--- src/rtl/imem_loader_pkg.sv ---
// rtl/imem_loader_pkg.sv - shared loader state encodings, word geometry and lane helper
package imem_loader_pkg;

    typedef enum logic [2:0] {
        ST_IDLE,
        ST_COLLECT,
        ST_WRITE,
        ST_DONE,
        ST_ERR
    } loader_state_t;

    localparam int          BYTES_PER_WORD = 4;
    localparam logic [31:0] WORD_STRIDE    = 32'd4;
    localparam logic [31:0] NOP_WORD       = 32'h0000_0000;

    // Big-endian lane: byte index 0 lands in [31:24], index 3 in [7:0].
    function automatic int lane_lsb(input logic [1:0] idx);
        return 8 * (BYTES_PER_WORD - 1 - int'(idx));
    endfunction

endpackage

--- src/rtl/imem_loader_if.sv ---
// rtl/imem_loader_if.sv - byte stream, memory write port and status bundle of the loader
interface imem_loader_if #(
    parameter int CNT_W = 9
);
    logic             start;
    logic             byte_valid;
    logic [7:0]       byte_data;
    logic             byte_last;
    logic             byte_ready;
    logic             mem_we;
    logic [31:0]      mem_addr;
    logic [31:0]      mem_wdata;
    logic             busy;
    logic             done;
    logic             overflow;
    logic             cpu_hold;
    logic [CNT_W-1:0] word_count;

    modport master (
        output start, byte_valid, byte_data, byte_last,
        input  byte_ready, mem_we, mem_addr, mem_wdata,
               busy, done, overflow, cpu_hold, word_count
    );

    modport slave (
        input  start, byte_valid, byte_data, byte_last,
        output byte_ready, mem_we, mem_addr, mem_wdata,
               busy, done, overflow, cpu_hold, word_count
    );
endinterface

--- src/rtl/imem_loader_byte_packer.sv ---
// rtl/imem_loader_byte_packer.sv - big-endian byte-to-word packer with lane index and clear
module imem_loader_byte_packer
    import imem_loader_pkg::*;
(
    input  logic        clk,
    input  logic        rst,
    input  logic        clear,
    input  logic        load,
    input  logic [7:0]  byte_data,
    output logic [31:0] word,
    output logic        full
);

    logic [1:0] idx;

    always_ff @(posedge clk or posedge rst) begin
        if (rst) begin
            word <= NOP_WORD;
            idx  <= 2'd0;
        end else if (clear) begin
            word <= NOP_WORD;
            idx  <= 2'd0;
        end else if (load) begin
            word[lane_lsb(idx) +: 8] <= byte_data;
            idx                      <= idx + 2'd1;
        end
    end

    // Asserted in the cycle whose load fills the last lane.
    assign full = load && (idx == 2'(BYTES_PER_WORD - 1));

endmodule

--- src/rtl/imem_loader.sv ---
// rtl/imem_loader.sv - packs a byte stream into words and writes instruction memory, holding the CPU until done
module imem_loader
    import imem_loader_pkg::*;
#(
    parameter logic [31:0] BASE_ADDR = 32'h0000_0000,
    parameter int          DEPTH     = 256,
    parameter int          CNT_W     = 9
) (
    input  logic         clk,
    input  logic         rst,
    imem_loader_if.slave bus
);

    loader_state_t state;
    logic          last_seen;
    logic          xfer;
    logic          at_cap;
    logic          load;
    logic          restart;
    logic          clear;
    logic          full;
    logic [31:0]   word;

    // byte_ready is only ever high in COLLECT, so a transfer implies COLLECT.
    assign xfer    = bus.byte_valid && bus.byte_ready;
    assign at_cap  = (bus.word_count == CNT_W'(DEPTH));
    assign load    = xfer && !at_cap;
    assign restart = bus.start &&
                     (state == ST_IDLE || state == ST_DONE || state == ST_ERR);
    assign clear   = restart || (state == ST_WRITE);

    assign bus.mem_wdata = word;

    imem_loader_byte_packer u_packer (
        .clk       (clk),
        .rst       (rst),
        .clear     (clear),
        .load      (load),
        .byte_data (bus.byte_data),
        .word      (word),
        .full      (full)
    );

    always_ff @(posedge clk or posedge rst) begin
        if (rst) begin
            state          <= ST_IDLE;
            last_seen      <= 1'b0;
            bus.byte_ready <= 1'b0;
            bus.mem_we     <= 1'b0;
            bus.mem_addr   <= BASE_ADDR;
            bus.busy       <= 1'b0;
            bus.done       <= 1'b0;
            bus.overflow   <= 1'b0;
            bus.cpu_hold   <= 1'b1;
            bus.word_count <= '0;
        end else if (restart) begin
            state          <= ST_COLLECT;
            last_seen      <= 1'b0;
            bus.byte_ready <= 1'b1;
            bus.mem_we     <= 1'b0;
            bus.mem_addr   <= BASE_ADDR;
            bus.busy       <= 1'b1;
            bus.done       <= 1'b0;
            bus.overflow   <= 1'b0;
            bus.cpu_hold   <= 1'b1;
            bus.word_count <= '0;
        end else begin
            case (state)
                ST_COLLECT: begin
                    if (xfer && at_cap) begin
                        // Memory is full: swallow the byte and park in ERR.
                        state          <= ST_ERR;
                        bus.overflow   <= 1'b1;
                        bus.byte_ready <= 1'b0;
                        bus.busy       <= 1'b0;
                    end else if (load && (full || bus.byte_last)) begin
                        state          <= ST_WRITE;
                        last_seen      <= bus.byte_last;
                        bus.byte_ready <= 1'b0;
                        bus.mem_we     <= 1'b1;
                    end
                end
                ST_WRITE: begin
                    bus.mem_we     <= 1'b0;
                    bus.mem_addr   <= bus.mem_addr + WORD_STRIDE;
                    bus.word_count <= bus.word_count + CNT_W'(1);
                    if (last_seen) begin
                        state        <= ST_DONE;
                        bus.busy     <= 1'b0;
                        bus.done     <= 1'b1;
                        bus.cpu_hold <= 1'b0;
                    end else begin
                        state          <= ST_COLLECT;
                        bus.byte_ready <= 1'b1;
                    end
                end
                default: begin
                    state <= state;
                end
            endcase
        end
    end

endmodule
--- src/flat_wrapper.sv ---
// flat-port wrapper written by rule: the top's interface ports become plain ports
module imem_loader_flat import imem_loader_pkg::*;
#(
    parameter logic [31:0] BASE_ADDR = 32'h0000_0000,
    parameter int          DEPTH     = 256,
    parameter int          CNT_W     = 9
)
  (clk, rst, bus_start, bus_byte_valid, bus_byte_data, bus_byte_last, bus_byte_ready, bus_mem_we, bus_mem_addr, bus_mem_wdata, bus_busy, bus_done, bus_overflow, bus_cpu_hold, bus_word_count);
  imem_loader_if #(.CNT_W(CNT_W)) bus_i ();
  input  logic clk;
  input  logic rst;
  input wire logic [$bits(bus_i.start)-1:0] bus_start;
  input wire logic [$bits(bus_i.byte_valid)-1:0] bus_byte_valid;
  input wire logic [$bits(bus_i.byte_data)-1:0] bus_byte_data;
  input wire logic [$bits(bus_i.byte_last)-1:0] bus_byte_last;
  output wire logic [$bits(bus_i.byte_ready)-1:0] bus_byte_ready;
  output wire logic [$bits(bus_i.mem_we)-1:0] bus_mem_we;
  output wire logic [$bits(bus_i.mem_addr)-1:0] bus_mem_addr;
  output wire logic [$bits(bus_i.mem_wdata)-1:0] bus_mem_wdata;
  output wire logic [$bits(bus_i.busy)-1:0] bus_busy;
  output wire logic [$bits(bus_i.done)-1:0] bus_done;
  output wire logic [$bits(bus_i.overflow)-1:0] bus_overflow;
  output wire logic [$bits(bus_i.cpu_hold)-1:0] bus_cpu_hold;
  output wire logic [$bits(bus_i.word_count)-1:0] bus_word_count;
  assign bus_i.start = bus_start;
  assign bus_i.byte_valid = bus_byte_valid;
  assign bus_i.byte_data = bus_byte_data;
  assign bus_i.byte_last = bus_byte_last;
  assign bus_byte_ready = bus_i.byte_ready;
  assign bus_mem_we = bus_i.mem_we;
  assign bus_mem_addr = bus_i.mem_addr;
  assign bus_mem_wdata = bus_i.mem_wdata;
  assign bus_busy = bus_i.busy;
  assign bus_done = bus_i.done;
  assign bus_overflow = bus_i.overflow;
  assign bus_cpu_hold = bus_i.cpu_hold;
  assign bus_word_count = bus_i.word_count;
  imem_loader #(.BASE_ADDR(BASE_ADDR), .DEPTH(DEPTH), .CNT_W(CNT_W)) u_core (.clk(clk), .rst(rst), .bus(bus_i));
endmodule
--- config.mk ---
export PLATFORM = ihp-sg13g2
export DESIGN_NAME = imem_loader_flat
export DESIGN_NICKNAME = d
export VERILOG_FILES = /design/src/rtl/imem_loader_pkg.sv /design/src/rtl/imem_loader_if.sv /design/src/rtl/imem_loader_byte_packer.sv /design/src/rtl/imem_loader.sv /design/src/flat_wrapper.sv
export SDC_FILE = /design/constraint.sdc
export NUM_CORES = 1
export LEC_CHECK = 0
export BUFFER_PORTS_ARGS = -buffer_cell sg13g2_buf_2
export CAP_MARGIN = 20
export CORE_MARGIN = 18
export CORE_UTILIZATION = 40
export DETAILED_ROUTE_END_ITERATION = 8
export HOLD_SLACK_MARGIN = 0.06
export PLACE_DENSITY = 0.74
export SLEW_MARGIN = 20
export SYNTH_ARGS = -nofsm -noshare
export SYNTH_HDL_FRONTEND = slang
export SYNTH_HIERARCHICAL = 1
export SYNTH_SLANG_ARGS = --single-unit
--- constraint.sdc ---
create_clock -name clk -period 2.15 [get_ports clk]
set_input_delay 0.1075 -clock clk [delete_from_list [all_inputs] [get_ports clk]]
set_output_delay 0.1075 -clock clk [all_outputs]
set_load 0.1 [all_outputs]
======== Word-level counts from Yosys, hierarchy flattened ========
Cells that the tools add are included.
operators by class
  $add $sub $neg .......................... 5
  equal/unequal tests ..................... 13
  shift operators ......................... 2
  multiplexer cells ....................... 39
  reductions and logical operators ........ 26
operator list
  kind                                                                     number
  32-bit two-way mux                                                       4
  6-bit negation with 33-bit output                                        1
  8-bit by 33-bit variable shift with 32-bit output, first input constant  1
  8-bit by 33-bit variable part select with 32-bit output                  1
  32-bit by 3-bit adder with 32-bit output, second input constant          1
  32-bit bitwise mux                                                       1
  1-bit two-way mux                                                        22
  9-bit two-way mux                                                        2
  3-bit AND reduction                                                      4
  2-bit nonzero test                                                       6
  9-bit by 1-bit adder with 9-bit output, second input constant            1
  9-bit == test, second input constant                                     1
  3-bit two-way mux                                                        3
  3-bit by 1-bit inequality test with 1-bit output, second input constant  3
  3-bit by 2-bit == test with 1-bit output, second input constant          2
  1-bit logical AND                                                        6
  2-bit two-way mux                                                        3
  1-bit case mux with 2 select lines                                       3
  3-bit case mux with 2 select lines                                       1
  2-bit AND reduction                                                      3
  1-bit logical OR                                                         4
  4-bit by 1-bit inequality test with 1-bit output, second input constant  1
  3-bit by 1-bit == test with 1-bit output, second input constant          1
  3-bit == test, second input constant                                     1
  other kinds (9)                                                          9
storage, ports and cells
  flip-flop bits (word level) ............. 85
  bits of input ports ..................... 13
  output and inout bits ................... 79

======== Longest topological paths before layout ========
Gate-level depths: netlist of the first run.
  depth in word-level cells ............... 10
  depth in mapped cells ................... 10
  depth with buffers taken out ............ 9

======== Cells and area by module ========
Netlist of the first run, hierarchy kept.
modules (own cells, without submodules)
  module                   instances  cells each  area each (um^2)
  imem_loader              1          262         4410.6
  imem_loader_byte_packer  1          134         2765.1

======== Least setup slack after synthesis of the first run ========
Ideal clock, no wire load.
  path type ............................... register to register
  from .................................... register, netlist name u_core/bus.word_count[0]
  to ...................................... register, netlist name u_core/bus.byte_ready
  arrival time ............................ 1.593 ns
  required time ........................... 2.030 ns
  slack ................................... 0.437 ns
  stages on the path, launching flop included .. 11
  path buffers ............................ 1
  clock period less this slack ............ 1.713 ns
  path through ............................ dfrbpq_1 -> nor4_1 -> nand4_1 -> and3_1 -> nand3_1 -> buf_2 -> inv_2 -> nor2_1 -> a21o_1 -> a22oi_1 -> inv_1
on the way
  longest elaborated chain between the ends .. 8
RTL lines
  item                                                               line                           text
  9-bit == test                                                      imem_loader.sv:26              assign at_cap = (bus.word_count == CNT_W'(DEPTH));
  1-bit zero test                                                    imem_loader.sv:27              assign load = xfer && !at_cap;
  1-bit logical AND                                                  imem_loader.sv:27
  via u_core.load                                                    imem_loader.sv:18              logic load;
  1-bit logical AND                                                  imem_loader_byte_packer.sv:30  assign full = load && (idx == 2'(BYTES_PER_WORD - 1));
  via u_core.full                                                    imem_loader.sv:21              logic full;
  1-bit logical OR                                                   imem_loader.sv:76              end else if (load && (full || bus.byte_last)) begin
  1-bit logical AND                                                  imem_loader.sv:76
  4-bit by 1-bit inequality test with 1-bit output (no source line)  --
  3-bit AND reduction (no source line)                               --
The timed path passes the listed nets, and every way through them passes these cells.
A chain may end at the register's enable or synchronous reset.

======== Worst setup path after layout of the first run ========
  from .................................... register, netlist name u_core/bus.word_count[0]
  to ...................................... register u_core.last_seen
on the way
  longest elaborated chain between the ends .. 8
RTL lines
  item                                  line                           text
  9-bit == test                         imem_loader.sv:26
  1-bit zero test                       imem_loader.sv:27
  1-bit logical AND                     imem_loader.sv:27
  via u_core.load                       imem_loader.sv:18
  1-bit logical AND                     imem_loader_byte_packer.sv:30
  via u_core.full                       imem_loader.sv:21
  1-bit logical OR                      imem_loader.sv:76
  1-bit logical AND                     imem_loader.sv:76
  2-bit nonzero test (no source line)   --
  3-bit AND reduction (no source line)  --
  end signal, assigned                  imem_loader.sv:78              last_seen <= bus.byte_last;
  end, declared                         imem_loader.sv:15              logic last_seen;
The timed path passes the listed nets, and every way through them passes these cells.

==> results by stage, run 1 <==
Run status:
- The flow ran to the end, but the final reports show violations.
- The final reports fail on max-fanout violations.

Routing:
- The detailed router placed 3,231 vias in this run.
- Dividing the detail-routed wire length by the instance count gives 26.7 um.
- The first-iteration detailed-routing DRC count is 136.
- For this run, design rule violations remaining after detail routing come to 0.
- Before antenna repair, the detailed router went through 4 iterations.
- In the routed layout, each cell is associated on average with a via count of 6.01.
- The remaining antenna violation count is 0.
- The overall routed net length is 14.4 mm.

Cells and area:
- At the end of the flow the core is filled with cells to 49.3%.
- The number of inserted diodes is 0.
- The number of nets in the final layout is 540.
- The area growth from synthesis to layout is 21.3%.
- Once layout is complete, the cells apart from fillers number 538.
- The post-route netlist has 21.0% of its cells at a drive strength greater than 1.

Setup path:
- STA classifies the critical path endpoint as a register.
- Among all stages on the critical path, the largest delay is contributed by sg13g2_dlygate4sd3_1.
- Walking the worst path, the cells encountered are nor4_1 > nand4_1 > and3_1 > nand3_1 > inv_2 > a221oi_1 > a21o_1 > dlygate4sd3_1.
- The largest fanout on the critical path is 8.
- The setup path with the least slack is of type register to register.
- For the worst setup path, the data arrival time is 2.05 ns.
- The worst setup path is launched from a register.
- The longest individual stage delay on the worst path is 0.36 ns.
- The sum of buffers and inverters on the critical path is 2.
- The required time of the critical path is 2.36 ns.
- The kind of cell with the highest combined delay on the critical path is simple AND/OR/NAND/NOR gates.

STA:
- The final critical-path setup slack is 0.318 ns.
- Setup repair after global routing left no endpoint under its margin.
- Across the routed clock network, the largest skew measured is 0.00293 ns.
- Summed over all failing endpoints, the final setup total negative slack is 0 ns.
- The smallest clock period supported by the final layout is computed as 1.83 ns.
- The number of failing hold endpoints at the final stage is 0.
- After layout, the worst path uses 85.2% of the clock period.
- At the pin with the least slew margin, the transition time is 0.522 ns.
- The number of max-fanout violations in the final report is 1.
- Measured against its own limit, the worst slew margin works out to 79.2%.
- The number of pins exceeding their max-slew limit in the final report is 0.
- The count of endpoints failing setup in the final report is 0.
- For this run, the top clock speed supported by timing is 546 MHz.

CTS:
- TritonCTS created 17 clock buffers.
- The maximum count of clock buffers along a single path is 2.
- TritonCTS built the clock tree.
- The root buffer cell is sg13g2_buf_4.
- Clock-pin slew was measured on the worst setup and hold paths at 0.04 ns.
- The number of levels the H-tree was split into is 4.
- For this design, the sink count on the clock tree is 83.
- The clock latency at the later pin of the worst-skew pair is 0.33 ns.

Global route:
- The pin count of the biggest net entering global routing is 17.
- The first global-routing pass estimated 22.8 mm of wire.
- The number of global-route vias before repair is 3,407.
- The total overflow left after global routing is 0.
- The global routing usage summed across all routing layers is 6.95%.
- The number of antenna violations at the first check in global routing is 0.

Synth:
- The fraction of post-synthesis cell area in the top cell type by area is 56.7%.
- The cell type with the highest aggregate area in the netlist is sg13g2_dfrbpq_1.
- The Yosys step of the flow raised 5 warnings.
- By area the synthesized netlist is led by sg13g2_dfrbpq_1 57%, sg13g2_mux2_1 7.1%, sg13g2_nor2b_1 4.7%.
- The post-synthesis cell count is 396.
- The average cell area after synthesis is 18.1 um2.
- For this run, the leading register cell type out of synthesis is sg13g2_dfrbpq_1.
- After synthesis, the netlist uses 31 different library cells.
- The register bit total from synthesis is 83.
- The post-synthesis sequential area ratio is 56.7%.
- The synthesized netlist occupies a cell area of 7180 um2.

Pwr:
- Summing internal, switching and leakage power gives 3.05 mW.
- In this run the static leakage power is 610 nW.
- The ratio of total power to cell area is 351 nW/um2.
- The maximum vdd ir drop is 6760 uV.

Floorplan:
- The number of tap cells inserted is 0.
- The initial cell density of the core is 40.6%.
- The region available for standard cell placement spans 17,700 um2.
- The floorplan step set the die height to 170 um.
- The boundary pin count is 92.
- The floorplan step defined a die boundary enclosing 28,900 um2.
- In this run the horizontal extent of the chip is 170 um.
- The floorplan has 35 rows.

Placement:
- The number of placed cells counting well taps is 497.
- The worst slack at placement is 0.582 ns.
- The final weighted congestion in routability-driven placement is 0.522.
- The count of input and output buffers is 89.
- The final HPWL from detailed placement is 10.9 mm.

Run:
- Across the run, the number of max-cap violations was 0.

Hold path:
- The type of the tightest min-delay check is primary input to asynchronous set/reset pin.
final timing paths:
kind / slack (ns) / depth (start not counted) / start / endpoint
setup / recovery: 0.32 / 8 / u_core/bus.word_count[0] / u_core/last_seen
hold / removal: 0.08 / 2 / rst / u_core/bus.overflow
setup reg to reg: 0.32 / 8 / u_core/bus.word_count[0] / u_core/last_seen
hold reg to reg: 0.30 / 2 / u_core/u_packer/word[5] / u_core/u_packer/word[5]
max in group asynchronous: 1.51 / 4 / rst / u_core/bus.mem_addr[30]
min in group clk: 0.13 / 4 / bus_byte_valid / u_core/state[1]
sequential cells by signal, summed over array words and instances, names as in the netlist:
signal                 count
u_core/u_packer/word      32
u_core/bus.mem_addr       30
u_core/bus.word_count      9
u_core/state               3
u_core/u_packer/idx        2
u_core/bus.busy            1
u_core/bus.byte_ready      1
u_core/bus.cpu_hold        1
u_core/bus.done            1
u_core/bus.mem_we          1
u_core/bus.overflow        1
u_core/last_seen           1
cells by family (layout without fill, tap and decap cells):
kind of cell / after synthesis / in the layout / synth area share, %
buf+inv: 43 / 184 / 3.97
simple gates: 165 / 165 / 20.9
compound gates: 61 / 61 / 8.29
mux: 28 / 28 / 7.08
xor+xnor: 15 / 15 / 3.03
flops: 83 / 83 / 56.7
other cells: 1 / 2 / 0.101
per-layer routing:
layer | track usage (%) | wire length (um)
Metal2 | 16.6 | 7520
Metal3 | 11.7 | 6730
Metal4 | 0 | 103
Metal5 | 0 | 3
through the flow:
| step | hold WS (ns) | cell area (um2) |
|---|---|---|
| final | 0.0825 | 8700 |
| after global routing | 0.0680 | 8700 |
| after CTS | 0.0737 | 8700 |
| after detailed placement | 0.288 | 8060 |
| after global placement | 0.285 | 8060 |
| after floorplan | 0.211 | 7180 |
report_power, final:
| group | total (mW) | switching [mW] | internal (mW) |
|---|---|---|---|
| clock network | 0.999 | 0.420 | 0.579 |
| logic | 0.0598 | 0.0384 | 0.0213 |
| registers | 1.99 | 0 | 1.99 |
synth_stat cells, types with 2 or more instances:
| master | count |
|---|---|
| sg13g2_inv_1 | 23 |
| sg13g2_nor3_1 | 4 |
| sg13g2_a21o_1 | 7 |
| sg13g2_nor2_1 | 27 |
| sg13g2_buf_1 | 12 |
| sg13g2_a22oi_1 | 6 |
| sg13g2_nand2_1 | 35 |
| sg13g2_and2_1 | 8 |
| sg13g2_nor2b_1 | 37 |
| sg13g2_o21ai_1 | 28 |
| sg13g2_and4_1 | 5 |
| sg13g2_nand3_1 | 20 |
| sg13g2_a21oi_1 | 19 |
| sg13g2_buf_2 | 6 |
| sg13g2_nand4_1 | 14 |
| sg13g2_nand2b_1 | 3 |
| sg13g2_or3_1 | 5 |
| sg13g2_xor2_1 | 8 |
| sg13g2_mux2_1 | 28 |
| sg13g2_dfrbpq_1 | 83 |
| sg13g2_nor3_2 | 2 |
| sg13g2_xnor2_1 | 7 |
cell type report:
type	instances	area (um2)
Fill cell	1021	8950
Sequential cell	83	4070
Multi-Input combinational cell	269	2820
Timing Repair Buffer	129	1200
Clock buffer	17	392
Inverter	25	143
Clock inverter	13	70.8
Tie cell	2	14.5
layout by cell type, fill, tap and decap left out, drive strengths merged, types with 3 or more instances in the layout:
cell / Yosys / final
buf: 18 / 135
nor2: 27 / 27
nor3: 6 / 6
a22oi: 6 / 6
xor2: 8 / 8
xnor2: 7 / 7
mux2: 28 / 28
nand2: 35 / 35
nand4: 14 / 14
and4: 5 / 5
dfrbpq: 83 / 83
a21oi: 19 / 19
o21ai: 28 / 28
nand2b: 3 / 3
dlygate4sd3: 0 / 11
nand3: 20 / 20
and2: 8 / 8
or3: 6 / 6
nor2b: 37 / 37
inv: 25 / 38
a21o: 7 / 7
worst register-to-register path, stage delays in order, from the launching register on:
cell and delay, ns:
sg13g2_dfrbpq_1 0.24, sg13g2_nor4_1 0.23, sg13g2_nand4_1 0.28, sg13g2_and3_1 0.23
sg13g2_nand3_1 0.09, sg13g2_inv_2 0.05, sg13g2_a221oi_1 0.14, sg13g2_a21o_1 0.10
sg13g2_dlygate4sd3_1 0.36
repair_timing:
item	in CTS	in global routing
gates resized for setup	0	0
hold endpoints to repair	11	0
setup buffers	0	0
hold buffers	11	0
Note: power is estimated with default switching activity, not from simulation.
==> inputs of run 2 (changes only) <==
- ABC_AREA: default -> 1
==> run 2 against run 1 <==
The flow still finishes with violations (max-fanout violations). Clock power about the same. Combinational power increased by 4.2%. Worst setup slack gained 0.17 ns. Area after synthesis up 0.35%. First-iteration DRC count up 49%. Clock-buffer cell count is the same. Total power is 0.71% higher. Cell count increased by 9.7%. Synthesized cell count up 13%. Largest cell class unchanged.
==> results by stage, run 2 <==
Global route:
- The pin count of the biggest net entering global routing came to 17 (unchanged).
- The first-pass GRT wire length was 23.0 mm (+1.1%).
- The overflow left after global routing was 0 (unchanged).
- The number of global-route vias before repair was 3,468 (+1.8%).
- The global routing usage summed across all routing layers came to 7.03% (+0.085 points).
- The number of antenna violations at the first check in global routing was 0 (unchanged).

Placement:
- The count of input and output buffers is 89 (unchanged).
- The final weighted congestion in routability-driven placement came to 0.566 (+8.4%).
- The number of placed cells counting well taps is 551 (+11%).
- The final HPWL from detailed placement is 11.4 mm (+4.3%).

Synth:
- By count the netlist is led by 88 x sg13g2_nand2_1, 83 x sg13g2_dfrbpq_1, 64 x sg13g2_nand3_1.
- The fraction of post-synthesis cell area in the top cell type by area is 56.5% (-0.20 points).
- The area share of and/or/nand/nor cells after synthesis is 28.7% (+7.8 points).
- The xor/xnor cell area share of the yosys netlist is 0% (-3.0 points).
- After synthesis, the largest family of logic cells by area is simple AND/OR/NAND/NOR gates.
- The number of unique standard cell types used by synthesis is 28 (-9.7%).
- The cell area after technology mapping is 7200 um2 (+0.35%).
- The post-synthesis cell count is 447 (+13%).
- The average cell area after synthesis is 16.1 um2 (-11%).
- The post-synthesis sequential area ratio was 56.5% (-0.20 points).
- The count of yosys warnings during synthesis is 5 (unchanged).
- The most repeated cell in the gate-level netlist after synthesis is sg13g2_nand2_1.
- The fraction of synthesized area in multiplexers was 0% (-7.1 points).
- The register bit total from synthesis is 83 (unchanged).
- Sorting the synthesized cells by area gives the leading types as sg13g2_dfrbpq_1 56%, sg13g2_nand2_1 8.9%, sg13g2_nand3_1 8.1%.
- The dominant register cell in the synthesized netlist is sg13g2_dfrbpq_1.
- The complex-gate fraction of the synthesized area is 7.15% (-1.1 points).
- The cell type with the highest aggregate area in the netlist is sg13g2_dfrbpq_1.

Routing:
- The first-pass iteration count of the detailed router is 4 (unchanged).
- The wire length on Metal2 is 7.67 mm (+1.9%).
- The routed wire length on Metal3 came to 6.70 mm (-0.46%).
- The remaining antenna violation count is 0 (unchanged).
- The routed length on Metal4 was 356 um (+250%).
- The average via count per standard cell came to 5.79 (-3.5%).
- The overall via count from detail_route came to 3,418 (+5.8%).
- The wire length per cell after detailed routing is 25.0 um (-6.5%).
- The remaining design rule violation count is 0 (unchanged).
- Routed signal wires occupy layers up through Metal4.
- The overall routed net length came to 14.7 mm (+2.5%).
- The first-iteration detailed-routing DRC count came to 203 (+49%).

Hold path:
- The min-delay analysis places its worst path in the category primary input to asynchronous set/reset pin.

STA:
- Setup repair after global routing left no endpoint under its margin.
- The upper clock frequency limit came to 600 MHz (+10%).
- The final critical path time including I/O delays and setup is 1.67 ns (-0.166 ns).
- The count of endpoints failing setup in the final report came to 0 (unchanged).
- The final worst-path cycle share was 77.5% (-7.7 points).
- The worst slew slack as a fraction of its limit was 83.7% (+4.5 points).
- The number of pins exceeding their max-slew limit in the final report was 0 (unchanged).
- The number of max-fanout violations in the final report is 1 (unchanged).
- The setup skew after layout is 0.00567 ns (+0.00275 ns).
- The actual slew at the worst max-slew pin is 0.408 ns (-0.114 ns).
- The number of failing hold endpoints at the final stage is 0 (unchanged).
- The post-route setup TNS is 0 ns (unchanged).

Setup path:
- The type of destination of the critical path is a register.
- The category of the worst setup path launch point is a register.
- The required time of the critical path is 2.36 ns (about the same).
- The largest fanout on the critical path was 8 (unchanged).
- The startpoint-to-endpoint class of the critical path is register to register.
- The data arrival time at the worst-slack endpoint is 1.88 ns (-0.17 ns).

CTS:
- The maximum count of clock buffers along a single path was 2 (unchanged).
- The TritonCTS buffer count is 17 (unchanged).
- The hold buffer count at cts is 9 (-2).
- The clock latency at the later pin of the worst-skew pair came to 0.33 ns (about the same).
- The root buffer cell is sg13g2_buf_4.
- The number of levels the H-tree was split into is 4 (unchanged).
- The total number of clock tree sinks came to 83 (unchanged).
- The TritonCTS clock tree is done.
- The post-CTS resize count is 0 (unchanged).
- The clock-pin slew of the registers on the worst-case setup and hold paths is 0.04 ns (about the same).
- The post-CTS repair timing setup buffer count is 0 (unchanged).

Cells and area:
- Ranked by flip-flop count, first place goes to u_core/u_packer/word.
- The number of flip-flops in the largest register is 32 (unchanged).
- The top cell types in the final layout, fill and taps aside, are 89 x sg13g2_buf_2, 88 x sg13g2_nand2_1, 83 x sg13g2_dfrbpq_1.
- The leading cell type in the layout, fill and taps excluded is sg13g2_buf_2.
- The count of placed standard cells in the final layout, fillers left out is 590 (+9.7%).
- The share of final-layout standard cells stronger than drive strength 1 is 25.3% (+4.3 points).
- The number of inserted diodes was 0 (unchanged).
- The number of nets in the final layout came to 592 (+9.6%).
- The growth of design area from synthesis to finish is 20.0%.
- In the final layout, the registers with the most flip-flops are u_core/u_packer/word x32, u_core/bus.mem_addr x30, u_core/bus.word_count x9.

Run status:
- The checks that failed: max-fanout violations.
- The flow ran to the end, but the final reports show violations.

Floorplan:
- The cell row count is 35 (unchanged).
- The die extent in x is 170 um (+0.14%).
- The placeable core region came to 17,700 um2 (+0.36%).
- The number of tap cells inserted was 0 (unchanged).
- The die boundary height came to 170 um (+0.14%).
- The area enclosed by the die boundary is 29,000 um2 (+0.28%).
- The boundary pin count is 92 (unchanged).
- The initial cell density of the core came to 40.6% (about the same).

Pwr:
- The maximum vdd ir drop came to 5070 uV (-25%).
- The leakage power was 613 nW (+0.52%).
- The ratio of total power to cell area came to 356 nW/um2 (+1.5%).

Run:
- The reported max-cap violation count is 0 (unchanged).
-- run 2: where the power goes --
group | switching (mW) | internal (mW)
Sequential | 0 | 2.01
Clock | 0.420 | 0.579
Combinational | 0.0396 | 0.0226
-- run 2: layer usage --
metal | vias up | GRT usage (%)
Metal4 | 0 | 0
Metal1 | 1781 | -
Metal2 | 1576 | 17.6
Metal5 | - | 0
Metal3 | 61 | 11.2
-- run 2: kinds of logic (layout without fill, tap and decap cells) --
| group | after synthesis | in the layout |
|---|---|---|
| simple gates | 239 | 239 |
| flops | 83 | 83 |
| buf+inv | 68 | 210 |
| compound gates | 56 | 56 |
| other cells | 1 | 2 |
-- run 2: cell type report --
type / count / area (um2)
Tie cell: 2 / 14.5
Clock buffer: 17 / 392
Inverter: 53 / 348
Clock inverter: 13 / 70.8
Multi-Input combinational cell: 295 / 2580
Timing Repair Buffer: 127 / 1160
Sequential cell: 83 / 4070
Fill cell: 1057 / 9080
-- run 2: worst paths after layout --
| check | start | endpoint | slack [ns] | depth (start not counted) |
|---|---|---|---|---|
| hold reg to reg | u_core/u_packer/word[20] | u_core/u_packer/word[20] | 0.30 | 2 |
| setup reg to reg | u_core/state[0] | u_core/u_packer/word[0] | 0.48 | 10 |
| max in group asynchronous | rst | u_core/u_packer/word[14] | 1.49 | 4 |
| hold / removal | rst | u_core/u_packer/word[3] | 0.11 | 2 |
| min in group clk | bus_byte_valid | u_core/last_seen | 0.12 | 5 |
| setup / recovery | u_core/state[0] | u_core/u_packer/word[0] | 0.48 | 10 |
-- run 2: critical path, stage by stage (launching register included) --
cell,delay [ns]
sg13g2_dfrbpq_1,0.21
sg13g2_nor2b_1,0.14
sg13g2_a21oi_1,0.05
sg13g2_and2_1,0.16
sg13g2_nor2_1,0.22
sg13g2_inv_1,0.21
sg13g2_inv_8,0.04
sg13g2_buf_1,0.15
sg13g2_buf_1,0.20
sg13g2_nand3_1,0.13
sg13g2_nand2_1,0.04
-- run 2: per-stage QoR --
step	area, um2	power (mW)	hold WS, ns	utilization [%]	setup slack [ns]
floorplan	7210	2.07	0.214	-	0.266
finish	8640	3.07	0.110	48.8	0.484
CTS	8640	3.10	0.0983	48.8	0.493
global placement	8030	2.08	0.282	45.3	0.578
global route	8640	3.17	0.0974	48.8	0.305
detailed placement	8030	2.08	0.289	45.3	0.506
==> inputs of run 3 (changes only) <==
- PLACE_DENSITY: 0.74 -> 0.77
- clock period: 2.15 -> 1.5 ns (I/O delays scaled with it)
==> run 3 against run 2 <==
The flow still finishes with violations (max-fanout violations). Global-route usage is 0.17 points higher. Register-to-register slack worse by 0.42 ns. Largest power group unchanged. Clock power is 45% higher. Clock-buffer cell count is 2 higher. Critical path depth stayed put. Combinational power is 56% higher.
==> results by stage, run 3 (synthesized netlist as in run 2, its figures left out) <==
CTS:
- The number of levels the H-tree was split into is 4 (unchanged).
- The TritonCTS buffer count is 17 (unchanged).
- The total number of clock tree sinks is 83 (unchanged).
- The maximum count of clock buffers along a single path is 2 (unchanged).
- CTS placed an instance of sg13g2_buf_4 at the clock tree root.
- The clock latency at the later pin of the worst-skew pair is 0.33 ns (about the same).
- The TritonCTS clock tree is done.
- The clock-pin slew of the registers on the worst-case setup and hold paths is 0.03 ns (about the same).

STA:
- The worst hold slack came to 0.111 ns (+0.00113 ns).
- The post-route setup TNS is 0 ns (unchanged).
- The final critical path time including I/O delays and setup came to 1.44 ns (-0.228 ns).
- The actual slew at the worst max-slew pin was 0.301 ns (-0.107 ns).
- The upper clock frequency limit is 695 MHz (+16%).
- The setup skew after layout is 0.00786 ns (+0.00219 ns).
- The final worst-path cycle share is 95.9% (+18 points).
- The number of pins exceeding their max-slew limit in the final report was 0 (unchanged).
- The number of max-fanout violations in the final report was 1 (unchanged).
- The number of failing hold endpoints at the final stage is 0 (unchanged).
- The count of endpoints failing setup in the final report is 0 (unchanged).
- The worst slew slack as a fraction of its limit is 88.0% (+4.3 points).

Floorplan:
- The die extent in x was 170 um (unchanged).
- The number of tap cells inserted is 0 (unchanged).
- The placeable core region is 17,700 um2 (unchanged).
- The area enclosed by the die boundary is 29,000 um2 (unchanged).
- The boundary pin count came to 92 (unchanged).
- The cell row count is 35 (unchanged).
- The initial cell density of the core came to 40.6% (unchanged).
- The die boundary height is 170 um (unchanged).

Placement:
- The count of input and output buffers is 89 (unchanged).
- The final HPWL from detailed placement is 11.5 mm (+0.59%).
- The final weighted congestion in routability-driven placement came to 0.566 (+0.11%).
- The placed standard-cell area is 8160 um2 (+1.7%).

Cells and area:
- The number of inserted diodes is 0 (unchanged).
- Leaving out fill and tap cells, the most frequent cell in the layout is sg13g2_buf_2.
- The share of final-layout standard cells stronger than drive strength 1 is 30.1% (+4.9 points).
- The number of nets in the final layout came to 604 (+2.0%).
- The final design instance area without fill is 8850 um2 (+2.4%).
- The final cell utilization of the core is 49.9% (+1.2 points).
- In the final layout, the registers with the most flip-flops are u_core/u_packer/word x32, u_core/bus.mem_addr x30, u_core/bus.word_count x9.
- The growth of design area from synthesis to finish is 22.9%.
- The top cell types in the final layout, fill and taps aside, are 91 x sg13g2_buf_2, 88 x sg13g2_nand2_1, 64 x sg13g2_nand3_1.
- The most flop-heavy register is u_core/u_packer/word.
- The number of flip-flops in the largest register is 32 (unchanged).
- The number of fillers in the final layout is 1,016 (-3.9%).

Pwr:
- The net switching fraction of the power is 15.0% (+0.058 points).
- The design internal power came to 3.77 mW (+44%).
- The maximum vdd ir drop came to 6220 uV (+23%).
- The overall power came to 4.44 mW (+44%).
- The part of the power in registers is 65.1% (-0.4 points).
- The reported net switching power is 0.666 mW (+45%).
- The leakage power is 607 nW (-0.92%).
- The clock network fraction of total power is 32.7% (+0.2 points).
- The fraction of power consumed by combinational cells was 2.2% (+0.2 points).
- The ratio of total power to cell area came to 501 nW/um2 (+41%).

Setup path:
- The startpoint-to-endpoint class of the critical path is register to register.
- The largest fanout on the critical path is 6 (-2).
- The type of destination of the critical path is a register.
- The required time of the critical path is 1.71 ns (-0.65 ns).
- The data arrival time at the worst-slack endpoint is 1.65 ns (-0.23 ns).
- STA classifies the critical path startpoint as a register.

Routing:
- The overall via count from detail_route is 3,450 (+0.94%).
- The wire length per cell after detailed routing came to 24.7 um (-1.0%).
- The wire length on Metal2 is 7.89 mm (+2.9%).
- The remaining design rule violation count was 0 (unchanged).
- The routed wire length on Metal3 is 6.68 mm (-0.30%).
- The overall routed net length is 14.9 mm (+1.3%).
- The first-iteration detailed-routing DRC count was 194 (-4.4%).
- The first-pass iteration count of the detailed router came to 5 (+1).
- The remaining antenna violation count came to 0 (unchanged).
- The routed length on Metal4 came to 345 um (-3.1%).
- The average via count per standard cell is 5.71 (-1.4%).

Global route:
- The number of global-route vias before repair was 3,493 (+0.72%).
- The first-pass GRT wire length came to 23.5 mm (+2.3%).
- The pin count of the biggest net entering global routing was 17 (unchanged).
- The global routing usage summed across all routing layers was 7.20% (+0.17 points).
- The overflow left after global routing is 0 (unchanged).
- The number of antenna violations at the first check in global routing was 0 (unchanged).

Run status:
- The checks that failed: max-fanout violations.
- The run finished, with violations left.

Hold path:
- In this run the worst hold path is classified as primary input to register.

Run:
- The reported max-cap violation count came to 0 (unchanged).
run 3: layout make-up:
| class | count | area (um2) | share of cell area, % |
|---|---|---|---|
| Multi-Input combinational cell | 295 | 2600 | 29.4 |
| Timing Repair Buffer | 139 | 1300 | 14.6 |
| Clock buffer | 19 | 406 | 4.59 |
| Clock inverter | 13 | 70.8 | 0.800 |
| Inverter | 53 | 354 | 4.00 |
| Sequential cell | 83 | 4100 | 46.4 |
| Tie cell | 2 | 14.5 | 0.164 |
run 3: per-layer routing:
layer   vias up  part of all wire (%)  global-route usage (%)
Metal2     1565                    53                    18.1
Metal4        0                   2.3                       0
Metal3       69                    45                    11.4
Metal5        -                     0                       0
Metal1     1816                     -                       -
run 3: worst max-delay path: stages (launching register included):
cell and delay (ns):
sg13g2_dfrbpq_2 0.21, sg13g2_nand3_1 0.14, sg13g2_nor3_2 0.17, sg13g2_nand3_1 0.17, sg13g2_nor2_2 0.18, sg13g2_inv_2 0.07
sg13g2_nor2_2 0.10, sg13g2_nand2_2 0.07, sg13g2_nor2b_2 0.08, sg13g2_nand2_2 0.06, sg13g2_a21oi_1 0.06
run 3: stage by stage:
step / cells / setup slack [ns]
6_report: 604 / 0.0621
5_1_grt: 604 / -0.0201
4_1_cts: 600 / 0.0947
3_5_place_dp: 558 / 0.113
3_3_place_gp: 558 / 0.145
2_1_floorplan: 448 / -0.0361
run 3: power groups by stage:
stage	Sequential [mW]	Clock [mW]	Combinational, mW
finish	2.89	1.45	0.0971
global route	2.88	1.60	0.105
global placement	2.92	0	0.0792
floorplan	2.92	0	0.0459
detailed placement	2.92	0	0.0807
CTS	2.89	1.49	0.0971
run 3: final timing paths:
path	startpoint	endpoint	slack, ns	cells after the start
max in group asynchronous	rst	u_core/u_packer/word[11]	0.62	5
min reg2reg	u_core/u_packer/word[3]	u_core/u_packer/word[3]	0.29	2
max reg2reg	u_core/bus.mem_addr[2]	u_core/bus.mem_addr[23]	0.06	10
max	u_core/bus.mem_addr[2]	u_core/bus.mem_addr[23]	0.06	10
min in group asynchronous	rst	u_core/u_packer/word[28]	0.42	3
min	bus_byte_valid	u_core/state[2]	0.11	5
run 3: what timing repair did:
item,CTS,global route
setup buffers,0,4
resized for setup,0,2
hold endpoints to repair,36,0
endpoints found under the setup margin,0,11
hold buffers,10,0
